==> config.mk <==
export PLATFORM = asap7
export DESIGN_NAME = ram_2p_obi_bridge
export DESIGN_NICKNAME = d
export VERILOG_FILES = /design/src/rtl/ram_obi_bridge_pkg.sv /design/src/rtl/ram_2p_obi_bridge.sv
export SDC_FILE = /design/constraint.sdc
export NUM_CORES = 1
export LEC_CHECK = 0
export BUFFER_PORTS_ARGS = -buffer_cell BUFx3_ASAP7_75t_R
export CAP_MARGIN = 20
export CORE_MARGIN = 1.2
export CORE_UTILIZATION = 30
export CORNER = TC
export DETAILED_ROUTE_END_ITERATION = 6
export SLEW_MARGIN = 20
export SYNTH_ARGS = -nofsm -noshare
export SYNTH_HDL_FRONTEND = slang
export SYNTH_SLANG_ARGS = --single-unit
==> constraint.sdc <==
# times in ps, capacitances in fF
create_clock -name clk_a_i -period 320 [get_ports clk_a_i]
set_input_delay 16 -clock clk_a_i [delete_from_list [all_inputs] [get_ports clk_a_i]]
set_output_delay 16 -clock clk_a_i [all_outputs]
set_load 1 [all_outputs]
==> src/rtl/ram_obi_bridge_pkg.sv <==
// Shared types and helpers for the OBI-to-prim_ram_2p port-A bridge.
// The optional feature is selected with RAM_OBI_BRIDGE_RANGE_CHECK_EN in ram_2p_obi_bridge.sv.
package ram_obi_bridge_pkg;

    typedef enum logic [1:0] {
        StIdle  = 2'd0,
        StIssue = 2'd1,
        StWait  = 2'd2,
        StResp  = 2'd3
    } bridge_state_e;

    // Widest byte-enable vector the helper accepts; callers truncate to their Width.
    localparam int unsigned MaxBytes = 64;

    function automatic logic [8*MaxBytes-1:0] be2bitmask(input logic [MaxBytes-1:0] be);
        logic [8*MaxBytes-1:0] mask;
        mask = '0;
        for (int i = 0; i < MaxBytes; i++) begin
            mask[8*i +: 8] = {8{be[i]}};
        end
        return mask;
    endfunction

endpackage

==> src/rtl/ram_2p_obi_bridge.sv <==
// Core-side OBI req/gnt/rvalid to prim_ram_2p port-A valid/ready bridge, one outstanding access.
// Define RAM_OBI_BRIDGE_RANGE_CHECK_EN to answer out-of-range addresses with err_o instead of wrapping.
module ram_2p_obi_bridge
    import ram_obi_bridge_pkg::*;
#(
    parameter int unsigned Width     = 32,
    parameter int unsigned Depth     = 128,
    parameter int unsigned AddrWidth = 32,
    localparam int unsigned Aw = $clog2(Depth),
    localparam int unsigned Bo = $clog2(Width / 8)
) (
    input  logic                 clk_a_i,
    input  logic                 rst_ni,
    input  logic                 req_i,
    output logic                 gnt_o,
    input  logic                 we_i,
    input  logic [Width/8-1:0]   be_i,
    input  logic [AddrWidth-1:0] addr_i,
    input  logic [Width-1:0]     wdata_i,
    output logic                 rvalid_o,
    output logic [Width-1:0]     rdata_o,
    output logic                 err_o,
    output logic                 a_arvalid_o,
    output logic                 a_awvalid_o,
    output logic                 a_wvalid_o,
    output logic                 a_write_o,
    output logic [Aw-1:0]        a_araddr_o,
    output logic [Aw-1:0]        a_awaddr_o,
    output logic [Width-1:0]     a_wdata_o,
    output logic [Width-1:0]     a_wmask_o,
    input  logic                 a_arready_i,
    input  logic                 a_awready_i,
    input  logic                 a_wready_i,
    input  logic                 a_rvalid_i,
    input  logic [Width-1:0]     a_rdata_i,
    output logic                 a_rready_o,
    input  logic                 a_bvalid_i,
    output logic                 a_bready_o
);

    bridge_state_e    state_q, state_d;
    logic             we_q, we_d;
    logic [Aw-1:0]    addr_q, addr_d;
    logic [Width-1:0] wdata_q, wdata_d;
    logic [Width-1:0] mask_q, mask_d;
    logic [Width-1:0] rdata_q, rdata_d;
    logic             err_q, err_d;
    logic [Width-1:0] be_mask;
    logic             out_of_range;

    for (genvar i = 0; i < Width / 8; i++) begin : g_mask
        assign be_mask[8*i +: 8] = {8{be_i[i]}};
    end

`ifdef RAM_OBI_BRIDGE_RANGE_CHECK_EN
    localparam int unsigned UpW = AddrWidth - Bo;

    logic unused_addr;
    assign unused_addr  = ^addr_i[Bo-1:0];
    assign out_of_range = {1'b0, addr_i[AddrWidth-1:Bo]} >= (UpW + 1)'(Depth);
    assign err_o        = err_q;
`else
    // Upper bits are dropped so the word address wraps modulo Depth.
    logic unused_addr;
    assign unused_addr  = ^{addr_i[AddrWidth-1:Bo+Aw], addr_i[Bo-1:0], err_q};
    assign out_of_range = 1'b0;
    assign err_o        = 1'b0;
`endif

    always_comb begin
        state_d     = state_q;
        we_d        = we_q;
        addr_d      = addr_q;
        wdata_d     = wdata_q;
        mask_d      = mask_q;
        rdata_d     = rdata_q;
        err_d       = err_q;
        gnt_o       = 1'b0;
        rvalid_o    = 1'b0;
        a_arvalid_o = 1'b0;
        a_awvalid_o = 1'b0;
        a_wvalid_o  = 1'b0;
        a_rready_o  = 1'b0;
        a_bready_o  = 1'b0;

        unique case (state_q)
            StIdle: begin
                // Gated by reset so the core sees no grant while the bridge is held in reset.
                gnt_o = rst_ni;
                if (req_i) begin
                    we_d    = we_i;
                    addr_d  = addr_i[Bo +: Aw];
                    wdata_d = wdata_i;
                    mask_d  = we_i ? be_mask : '1;
                    err_d   = 1'b0;
                    state_d = StIssue;
                    if (out_of_range) begin
                        we_d    = 1'b0;
                        err_d   = 1'b1;
                        rdata_d = '0;
                        state_d = StResp;
                    end
                end
            end
            StIssue: begin
                if (we_q) begin
                    a_awvalid_o = 1'b1;
                    a_wvalid_o  = 1'b1;
                    if (a_awready_i && a_wready_i) begin
                        state_d = StWait;
                    end
                end else begin
                    a_arvalid_o = 1'b1;
                    if (a_arready_i) begin
                        state_d = StWait;
                    end
                end
            end
            StWait: begin
                if (we_q) begin
                    a_bready_o = 1'b1;
                    if (a_bvalid_i) begin
                        state_d = StResp;
                    end
                end else begin
                    a_rready_o = 1'b1;
                    if (a_rvalid_i) begin
                        rdata_d = a_rdata_i;
                        state_d = StResp;
                    end
                end
            end
            StResp: begin
                rvalid_o = 1'b1;
                state_d  = StIdle;
            end
            default: state_d = StIdle;
        endcase
    end

    always_ff @(posedge clk_a_i or negedge rst_ni) begin
        if (!rst_ni) begin
            state_q <= StIdle;
            we_q    <= 1'b0;
            addr_q  <= '0;
            wdata_q <= '0;
            mask_q  <= '0;
            rdata_q <= '0;
            err_q   <= 1'b0;
        end else begin
            state_q <= state_d;
            we_q    <= we_d;
            addr_q  <= addr_d;
            wdata_q <= wdata_d;
            mask_q  <= mask_d;
            rdata_q <= rdata_d;
            err_q   <= err_d;
        end
    end

    // Write qualifier is held from ISSUE through RESP alongside address, data and mask.
    assign a_write_o  = we_q & (state_q != StIdle);
    assign a_araddr_o = addr_q;
    assign a_awaddr_o = addr_q;
    assign a_wdata_o  = wdata_q;
    assign a_wmask_o  = mask_q;
    assign rdata_o    = rdata_q;

endmodule

==> Word level (Yosys, flattened, before mapping) <==
Cells that the tools add are included.
{ "totals": {"in_bits": 109, "out_inout_bits": 119, "register_bits": 106} }
{ "op_classes": {"reduce_logical": 6, "n_bitwise": 2, "mux": 17, "n_eq_ne": 8} }
{ "ops": {"columns": ["op", "n"], "rows": [
  ["$mux W32", 1],
  ["$mux W2", 7],
  ["$ne A3 B3 Y1 const B", 4],
  ["$mux W1", 8],
  ["$pmux W2 S4", 1],
  ["$reduce_and A5 Y1", 1],
  ["$eq A2 B2 Y1 const B", 2],
  ["$reduce_and A3 Y1", 1],
  ["$eq A2 B1 Y1 const B", 1],
  ["$logic_not A2 Y1", 1],
  ["$ne A2 B2 Y1 const B", 1],
  ["$reduce_and A2 Y1", 1],
  ["$reduce_bool A2 Y1", 1],
  ["$and A1 B1 Y1", 1],
  ["$logic_and A1 B1 Y1", 1],
  ["$not A1 Y1", 1]
]} }

==> Longest topological paths before layout <==
Gate-level depths: netlist (run 1).
{ "depth": {"ltp_word": 4, "mapped_depth": 6} }

==> Worst setup path before layout (run 1) <==
No wires, ideal clock.
{ "synth_timing": {"path_kind": "register to register", "start": "register state_q[0]", "end": "register we_q", "n_path_buf": 2, "setup_slack_ps": 111.1, "required_time_ps": 301.2, "stages_incl_launch_ff": 5, "period_less_slack_ps": 208.9, "t_arrival_ps": 190.0, "path_cell_list": "DFFASRHQNx1 BUFx3 NAND3x1 BUFx2 AO21x2"} }
{ "synth_via": {"elab_chain_cells": 2} }
{ "synth_rtl": {"columns": ["element", "line_no", "text"], "rows": [
  ["start: declaration", "ram_2p_obi_bridge.sv:41", "bridge_state_e state_q, state_d;"],
  ["start signal: assignment", "ram_2p_obi_bridge.sv:143", "state_q <= StIdle;"],
  ["start signal: assignment", "ram_2p_obi_bridge.sv:151", "state_q <= state_d;"],
  ["$logic_not A2 Y1", "ram_2p_obi_bridge.sv:86", "unique case (state_q)"],
  ["$reduce_and A2 Y1 (no line)", null, null],
  ["end signal: assignment", "ram_2p_obi_bridge.sv:152", "we_q <= we_d;"],
  ["end: declaration", "ram_2p_obi_bridge.sv:42", "logic we_q, we_d;"]
]} }
Every way passes these cells.
A chain may end at the register's enable or synchronous reset.

==> Worst setup path after layout (run 1) <==
{ "layout_timing": {"start": "register state_q[1]", "end": "output port a_write_o"} }
{ "layout_via": {"elab_chain_cells": 2} }
{ "layout_rtl": {"columns": ["element", "line_no", "text"], "rows": [
  ["$reduce_bool A2 Y1", "ram_2p_obi_bridge.sv:162", "assign a_write_o = we_q & (state_q != StIdle);"],
  ["$and A1 B1 Y1", "ram_2p_obi_bridge.sv:162", null],
  ["end: declaration", "ram_2p_obi_bridge.sv:26", "output logic a_write_o,"]
]} }
Every way passes these cells.

==> reports/metrics.yaml, run 1 <==
combPwrFrac: 0.540
first_pass_iters: 3
cts_resized: 0
period_share: 0.928
endpoint_kind: "primary output"
tightest_slew_ps: 178
grtUsageTotal: 0.0715
rsz0062_at_grt: "no"
synthSimpleGateAreaFrac: 0.161
p_clk_frac: 0.123
syn_area_per_cell_sq_um: 0.140
slew_headroom: 0.445
drive_gt1_frac: 0.560
final_nets: 833
grt_max_degree: 79
sw_frac_of_total: 0.337
via_per_inst: 5.75
die-width_microns: 16.0
num_vias: 4752
crit_path_start_kind: "flop"
drtIter0Drc: 77
io_buffers: 201
ys_seq_area_frac: 0.534
synthTopCellsByArea: "DFFASRHQNx1 53%, AO21x2 7.0%, BUFx2 6.8%"
cts.sinks: 78
status: "finished, final reports clean"
setup_violations: 0
wl_microns: 1530
wire_per_inst_microns: 1.85
ys.warnings.count: 1
cts_buffers: 9
dp_cells: 714
antenna_cells: 0
ys_types: 21
grt-ovfl-total: 0
ys_ff_latch: 78
synth_compound_area_frac: 0.143
synthCells: 396
design.core.area_sq_um: 179
synth-xor-area-share: 0
tritoncts: "done"
wl_m2_microns: 536
clk_pin_slew_ps: 26
hold_class: "in -> async"
die_area_sq_um: 255
peakVddDrop_v: 0.00389
internal_power_w: 0.00103
routed-wl-m4_microns: 137
synth_comb_area_leader: "simple AND/OR/NAND/NOR gates"
place_congestion: 0.549
crit_arrival_ps: 281
grt_pass1_vias: 4519
p_leak_nw: 64.3
yosysTopAreaCell: "DFFASRHQNx1"
remaining_drc_errors: 0
worst-setup-path-type: "reg -> out"
synth_top_area_frac: 0.534
whs_ps: 2.64
cp_data_required_time_ps: 304
p_per_area_nw_per_um2: 18600
clockRootBuffer: "BUFx4"
cts_max_level: 3
ioPinCount: 228
insertion_delay_ps: 63
grt_pass1_wl_microns: 2370
syn2layout_area_growth_pct: 50.3
finClkSkew_ps: 3.44
min_period_ps: 297
netlist_area_sq_um: 55.4
max_freq_mhz: 3370
fin_tns_setup_ps: 0
num_rows: 49
ant_nets: 0
initial_core_util: 0.310
post_layout_nonfiller_instances: 826
slew_violations: 0
hpwl_microns: 1070
seq_power_share: 0.337
cts_max_path_buffers: 2
cap_violations: 0
cp_max_fo: 36
die_h_microns: 16.0
switchingPower_w: 0.000522
synthAdderAreaFrac: 0
hold_viol: 0
dr_wl_m3_microns: 716
n_fill_cell: 895
## registers in the layout, indices dropped and copies added, names as in the netlist
register / cells
state_q: 2
we_q: 1
a_wdata_o: 32
rdata_o: 32
a_wmask_o: 4
a_araddr_o: 7
## critical path, cell delays in order (launching register included)
cell and delay (ps):
DFFASRHQNx1 97, INVx3 61, OA21x2 38, BUFx3 18
## synth_stat cells
| master | n |
|---|---|
| NAND3x1 | 1 |
| AND2x2 | 43 |
| INVx3 | 1 |
| TIEHIx1 | 1 |
| DFFASRHQNx1 | 78 |
| BUFx6f | 9 |
| AND3x1 | 6 |
| OR4x2 | 1 |
| INVx1 | 79 |
| NAND2x1 | 2 |
| AO21x1 | 36 |
| AND5x1 | 32 |
| AO21x2 | 38 |
| NOR2x1 | 1 |
| OAI21x1 | 1 |
| OR3x1 | 4 |
| TIELOx1 | 1 |
| BUFx2 | 52 |
| BUFx3 | 3 |
| AO221x1 | 1 |
| OA21x2 | 6 |
## layer usage
layer	GRT usage	vias up	part of all wire
M7	0	-	0
M6	0	0	0
M5	0.0440	2	0.088
M4	0.0258	147	0.090
M3	0.136	345	0.47
M2	0.146	2444	0.35
M1	-	1814	-
## cell families (layout without fill, tap and decap cells)
group                  count (synthesis)  in the layout
AO/OA/AOI/OAI                         82             82
buffers and inverters                144            399
AND/OR/NAND/NOR                       90             90
other                                  2             79
flip-flops                            78             78
## path summary, 6_finish.rpt
check | slack [ps] | cells past startpoint | startpoint | end
worst max-delay path | 23 | 3 | state_q[1] | a_write_o
worst min-delay path | 3 | 4 | rst_ni | rdata_o[13]
worst max register to register | 44 | 3 | state_q[0] | rdata_o[10]
worst min register to register | 70 | 2 | rdata_o[2] | rdata_o[2]
max in group asynchronous | 252 | 4 | rst_ni | a_wdata_o[12]
min in group clk_a_i | 4 | 4 | wdata_i[29] | a_wdata_o[29]
## final cells by class
cell class / count / area (sq um) / area share
Clock inverter: 2 / 0.175 / 0.00210
Timing Repair Buffer: 304 / 25.2 / 0.303
Tap cell: 98 / 2.86 / 0.0344
Tie cell: 79 / 3.46 / 0.0415
Clock buffer: 13 / 1.55 / 0.0186
Inverter: 80 / 3.53 / 0.0424
Sequential cell: 78 / 29.6 / 0.355
Multi-Input combinational cell: 172 / 16.8 / 0.202
## power by group through the flow
stage	logic (W)	registers, W	clock network [W]
detailed placement	0.000819	0.000532	0
floorplan	0.000535	0.000519	0
finish	0.000837	0.000522	0.000190
CTS	0.000842	0.000523	0.000194
global route	0.000883	0.000529	0.000202
global placement	0.000814	0.000531	0
## what timing repair did
action / 4_1_cts / 5_1_grt
setup buffers: 0 / 0
hold endpoints to repair: 156 / 16
hold buffers: 81 / 16
## cell usage in the layout, fill, tap and decap left out, drive strengths merged
cell	Yosys	routed
AND2	43	43
NAND3	1	1
NOR2	1	1
NAND2	2	2
OR3	4	4
AO21	74	74
OA21	6	6
TIEHI	1	78
AO221	1	1
AND3	6	6
BUF	64	317
OAI21	1	1
INV	80	82
DFFASRHQN	78	78
AND5	32	32
TIELO	1	1
OR4	1	1
## per-stage QoR
stage | util | setup slack (ps) | instance area, sq um | total power, W
4_1_cts | 0.459 | 21.8 | 82.0 | 0.00156
2_1_floorplan | - | 111 | 58.7 | 0.00105
3_3_place_gp | 0.416 | 54.3 | 74.4 | 0.00134
3_5_place_dp | 0.416 | 50.8 | 74.4 | 0.00135
6_report | 0.466 | 23.0 | 83.2 | 0.00155
5_1_grt | 0.466 | 7.87 | 83.2 | 0.00161
No activity file was read; power rests on OpenSTA's default activity.
==> inputs of run 2 (changes only) <==
Settings changed: CAP_MARGIN 20 to unset, SLEW_MARGIN 20 to unset.
Clock period 320 ps to 359 ps, I/O delays scaled along.
==> reports/metrics.yaml, run 2 (same netlist as run 1, synthesis figures left out) <==
multi_input_area_sq_um: 16.8  # unchanged
final_common_cell: "BUFx3"
cpPeakStageDelay_ps: 97  # about the same
grt-ovfl-total: 0  # unchanged
clk_pin_slew_ps: 25  # about the same
final_cell_area_sq_um: 82.8  # -0.51%
first_pass_iters: 3  # unchanged
setup_violations: 0  # unchanged
worst-setup-path-type: "reg -> out"
ioPinCount: 228  # unchanged
via_per_inst: 5.98  # +4.0%
syn2layout_area_growth_pct: 49.5
cp_max_fo: 36  # unchanged
sw_frac_of_total: 0.340  # +0.00335
worstReg2RegStart: "state_q[1]"
tightest_slew_ps: 163  # -15.0 ps
hold_class: "in -> async"
place_ws_ps: 90.8  # +40.0 ps
final-seq-area_sq_um: 29.6  # unchanged
grtUsageTotal: 0.0731  # +0.00160
timing.final.ws_setup_ps: 60.5  # +37.5 ps
design.core.area_sq_um: 179  # unchanged
finClkSkew_ps: 3.44  # -0.00259 ps
crit_start: "state_q[1]"
r2r_slack_ps: 83  # +39 ps
grt_max_degree: 46  # -42%
seq_power_share: 0.335  # -0.002
p_per_area_nw_per_um2: 16700  # -10%
cap_violations: 0  # unchanged
r2r.worst_path.cells: 4  # +1
layout_common_cells: "206 x BUFx3, 92 x BUFx2, 79 x INVx1, 78 x DFFASRHQNx1, 78 x TIEHIx1"
reg2reg_to: "a_wdata_o[17]"
ant_nets: 0  # unchanged
hpwl_microns: 1090  # +1.5%
cp_data_required_time_ps: 341  # +37 ps
cts_max_path_buffers: 2  # unchanged
place_congestion: 0.536  # -2.3%
crit_end: "a_write_o"
fin_util: 0.463  # -0.00237
endpoint_kind: "primary output"
worst-path-stages: 3  # unchanged
rsz0062_at_grt: "no"
hold_viol: 0  # unchanged
switchingPower_w: 0.000471  # -9.7%
io_buffers: 201  # unchanged
cp_slowest_cell: "DFFASRHQNx1"
die_h_microns: 16.0  # unchanged
die_area_sq_um: 255  # unchanged
p_leak_nw: 63.8  # -0.72%
die-width_microns: 16.0  # unchanged
max_freq_mhz: 3350
drtIter0Drc: 97  # +26%
grt_pass1_wl_microns: 2420  # +2.2%
internal_power_w: 0.000913  # -11%
path_buf_inv: 2  # unchanged
initial_core_util: 0.310  # unchanged
p_clk_frac: 0.126  # +0.003
grt_pass1_vias: 4803  # +6.3%
combPwrFrac: 0.539  # about the same
drive_gt1_frac: 0.557  # -0.00304
tritoncts: "done"
wire_per_inst_microns: 1.89  # +2.5%
crit_path_start_kind: "flop"
num_vias: 4910  # +3.3%
final_nets: 827  # -0.72%
cts_max_level: 3  # unchanged
fin_tns_setup_ps: 0  # unchanged
crit_chain: "INVx3 -> OA21x2 -> BUFx3"
p_total_w: 0.00138  # -11%
crit_arrival_ps: 281  # about the same
cts.sinks: 78  # unchanged
wl_microns: 1550  # +1.8%
insertion_delay_ps: 63  # about the same
n_fill_cell: 908  # +1.5%
antenna_cells: 0  # unchanged
place_area_sq_um: 74.2  # -0.20%
peakVddDrop_v: 0.00359  # -7.7%
remaining_drc_errors: 0  # unchanged
clockRootBuffer: "BUFx4"
period_share: 0.831
num_rows: 49  # unchanged
status: "finished, final reports clean"
cts_buffers: 9  # unchanged
slew_violations: 0  # unchanged
path_delay_family: "flip-flops"
min_period_ps: 298
slew_headroom: 0.492  # +0.0469
[run 2: cell types whose count changed in the layout (fill, tap and decap cells not counted)]
cell    change
BUFx2       -6
BUFx6f      -1
INVx3       +2
INVx5       -1
INVx6       +1
[run 2: repair_timing]
item | 4_1_cts | 5_1_grt
hold endpoints to repair | 112 | 11
setup buffers | 0 | 0
resized for setup | 0 | 0
hold buffers | 81 | 11
[run 2: final cells by class]
class | count | share of cell area
inverter | 80 | 0.0426
clock buffer | 12 | 0.0178
multi-input combinational | 172 | 0.203
sequential | 78 | 0.357
timing repair buffer | 298 | 0.299
tap | 98 | 0.0345
tie | 79 | 0.0418
clock inverter | 4 | 0.00405
[run 2: worst reg2reg max path: cells and delay by family, from the launching register on]
kind            cells  stage delay (ps)
compound gates      1               17
simple gates        2               91
buf+inv             1               53
flops               1               97
[run 2: metrics by stage]
stage          std cells  hold WS [ps]
4_1_cts              810         0.129
3_3_place_gp         713          34.2
6_report             821          3.42
5_1_grt              821        0.0461
3_5_place_dp         713          35.4
2_1_floorplan        473         -3.21
[run 2: worst min path at each step]
stage               endpoint  slack [ps]  depth (start not counted)
2_1_floorplan  a_araddr_o[0]          -3                          0
3_3_place_gp      rdata_o[6]          34                          1
3_5_place_dp      rdata_o[7]          35                          1
4_1_cts        a_wdata_o[19]         0.1                          4
5_1_grt        a_wdata_o[31]        0.05                          4
6_report       a_araddr_o[6]           3                          3
[run 2: power by group through the flow]
stage / Sequential, W / Combinational [W] / Clock (W)
global placement: 0.000472 / 0.000726 / 0
finish: 0.000464 / 0.000747 / 0.000174
floorplan: 0.000463 / 0.000477 / 0
global route: 0.000470 / 0.000787 / 0.000187
detailed placement: 0.000473 / 0.000732 / 0
CTS: 0.000465 / 0.000753 / 0.000179
[run 2: layer usage]
layer | vias to the layer above | GRT usage | wire length [microns]
M7 | - | 0 | 0
M6 | 0 | 0 | 0
M5 | 0 | 0.0412 | 128
M4 | 141 | 0.0256 | 142
M3 | 360 | 0.147 | 756
M2 | 2606 | 0.144 | 527
M1 | 1803 | - | -
==> inputs of run 3 (changes only) <==
Clock period 359 ps to 250 ps, I/O delays scaled along.
==> reports/metrics.yaml, run 3 (same netlist as run 1, synthesis figures left out) <==
die-width_microns: 16.0  # unchanged
wl_microns: 1590  # +2.2%
drtIter0Drc: 116  # +20%
combPwrFrac: 0.561  # +0.022
hold_viol: 0  # unchanged
p_leak_nw: 69.4  # +8.7%
grt-ovfl-total: 0  # unchanged
worst-setup-path-type: "reg -> out"
ant_nets: 0  # unchanged
peakVddDrop_v: 0.00465  # +30%
cp_max_fo: 31  # -14%
setup_violations: 0  # unchanged
internal_power_w: 0.00133  # +46%
place_congestion: 0.539  # +0.45%
final_common_cell: "BUFx3"
p_clk_frac: 0.112  # -0.014
min_period_ps: 247
crit_arrival_ps: 234  # -46 ps
cts_buffers: 9  # unchanged
whs_ps: 3.66  # +0.241 ps
grtUsageTotal: 0.0742  # +0.00117
slew_headroom: 0.571  # +0.0795
switchingPower_w: 0.000691  # +47%
final_cell_area_sq_um: 87.8  # +6.1%
first_pass_iters: 3  # unchanged
finClkSkew_ps: 3.46  # +0.0290 ps
period_share: 0.987
cpPeakStageDelay_ps: 72  # -25 ps
slew_violations: 0  # unchanged
seq_power_share: 0.327  # -0.008
crit_path_start_kind: "flop"
antenna_cells: 0  # unchanged
tightest_slew_ps: 137  # -25.4 ps
clockRootBuffer: "BUFx4"
num_vias: 5185  # +5.6%
cts_max_path_buffers: 2  # unchanged
syn2layout_area_growth_pct: 58.5
initial_core_util: 0.310  # unchanged
tritoncts: "done"
layout_common_cells: "212 x BUFx3, 145 x BUFx2, 79 x INVx1, 78 x DFFASRHQNx1, 78 x TIEHIx1"
insertion_delay_ps: 63  # about the same
hold_class: "in -> reg"
cts_max_level: 3  # unchanged
cp_slowest_cell: "DFFASRHQNx1"
cap_violations: 0  # unchanged
die_h_microns: 16.0  # unchanged
die_area_sq_um: 255  # unchanged
num_rows: 49  # unchanged
design.core.area_sq_um: 179  # unchanged
status: "finished, final reports clean"
ioPinCount: 228  # unchanged
final_nets: 892  # +7.9%
r2r_slack_ps: 9  # -74 ps
sw_frac_of_total: 0.341  # +0.000632
max_freq_mhz: 4050
remaining_drc_errors: 0  # unchanged
hpwl_microns: 1080  # -0.66%
place_area_sq_um: 75.2  # +1.3%
rsz0062_at_grt: "yes"
p_per_area_nw_per_um2: 23100  # +38%
endpoint_kind: "primary output"
cp_data_required_time_ps: 238  # -104 ps
drive_gt1_frac: 0.594  # +0.0365
wire_per_inst_microns: 1.79  # -5.3%
io_buffers: 201  # unchanged
grt_pass1_wl_microns: 2470  # +1.9%
clk_pin_slew_ps: 27  # +2 ps
cts.sinks: 78  # unchanged
grt_pass1_vias: 4978  # +3.6%
grt_max_degree: 79  # +72%
via_per_inst: 5.85  # -2.1%
crit_chain: "BUFx5 -> AND3x1 -> BUFx3"
==> run 3: critical path: cells and delay by family, from the launching register on <==
kind,cells,cell delay [ps]
and+or+nand+nor,1,31
buffers and inverters,2,62
DFF,1,72
==> run 3: worst paths after layout <==
path                            depth (start not counted)          start           end
worst max-delay path                                    3     state_q[0]         gnt_o
worst min-delay path                                    4  a_rdata_i[10]   rdata_o[10]
worst max register to register                          4     state_q[1]    rdata_o[9]
worst min register to register                          2    rdata_o[18]   rdata_o[18]
max in group asynchronous                               4         rst_ni  a_wdata_o[0]
min in group asynchronous                               4         rst_ni   rdata_o[12]
==> run 3: final cells by class <==
| type | instances | area, sq um |
|---|---|---|
| sequential | 78 | 29.6 |
| inverter | 80 | 3.54 |
| tie | 79 | 3.46 |
| fill | 885 | 90.8 |
| clock buffer | 11 | 1.20 |
| multi-input combinational | 172 | 16.8 |
| timing repair buffer | 362 | 29.9 |
| timing repair inverter | 1 | 0.0583 |
| clock inverter | 5 | 0.394 |
| tap | 98 | 2.86 |
==> run 3: through the flow <==
stage	setup TNS, ps	instances	utilization	setup slack (ps)	power (W)
3_3_place_gp	0	721	0.421	28.5	0.00174
2_1_floorplan	0	473	-	41.1	0.00135
4_1_cts	0	880	0.489	1.70	0.00204
3_5_place_dp	0	721	0.421	25.1	0.00175
5_1_grt	-25.8	886	0.491	-6.60	0.00211
6_report	0	886	0.491	3.20	0.00203
==> run 3: what timing repair did <==
| action | in CTS | in global routing |
|---|---|---|
| gates resized for setup | 2 | 1 |
| hold endpoints to repair | 156 | 6 |
| gates cloned | 1 | 0 |
| endpoints found under the setup margin | 7 | 6 |
| setup buffers | 4 | 0 |
| hold buffers | 138 | 6 |
==> run 3: metal layers <==
metal / routed length (microns) / vias to the layer above / track usage
M2: 541 / 2698 / 0.146
M3: 765 / 407 / 0.150
M1: - / 1933 / -
M6: 0 / 0 / 0
M7: 0 / - / 0
M4: 149 / 147 / 0.0256
M5: 132 / 0 / 0.0416
==> run 3: power groups by stage <==
| stage | Sequential [W] | Clock (W) | Combinational, W |
|---|---|---|---|
| final | 0.000662 | 0.000227 | 0.00114 |
| after global routing | 0.000671 | 0.000245 | 0.00119 |
| after global placement | 0.000675 | 0 | 0.00107 |
| after floorplan | 0.000664 | 0 | 0.000685 |
| after detailed placement | 0.000677 | 0 | 0.00108 |
| after CTS | 0.000664 | 0.000233 | 0.00114 |
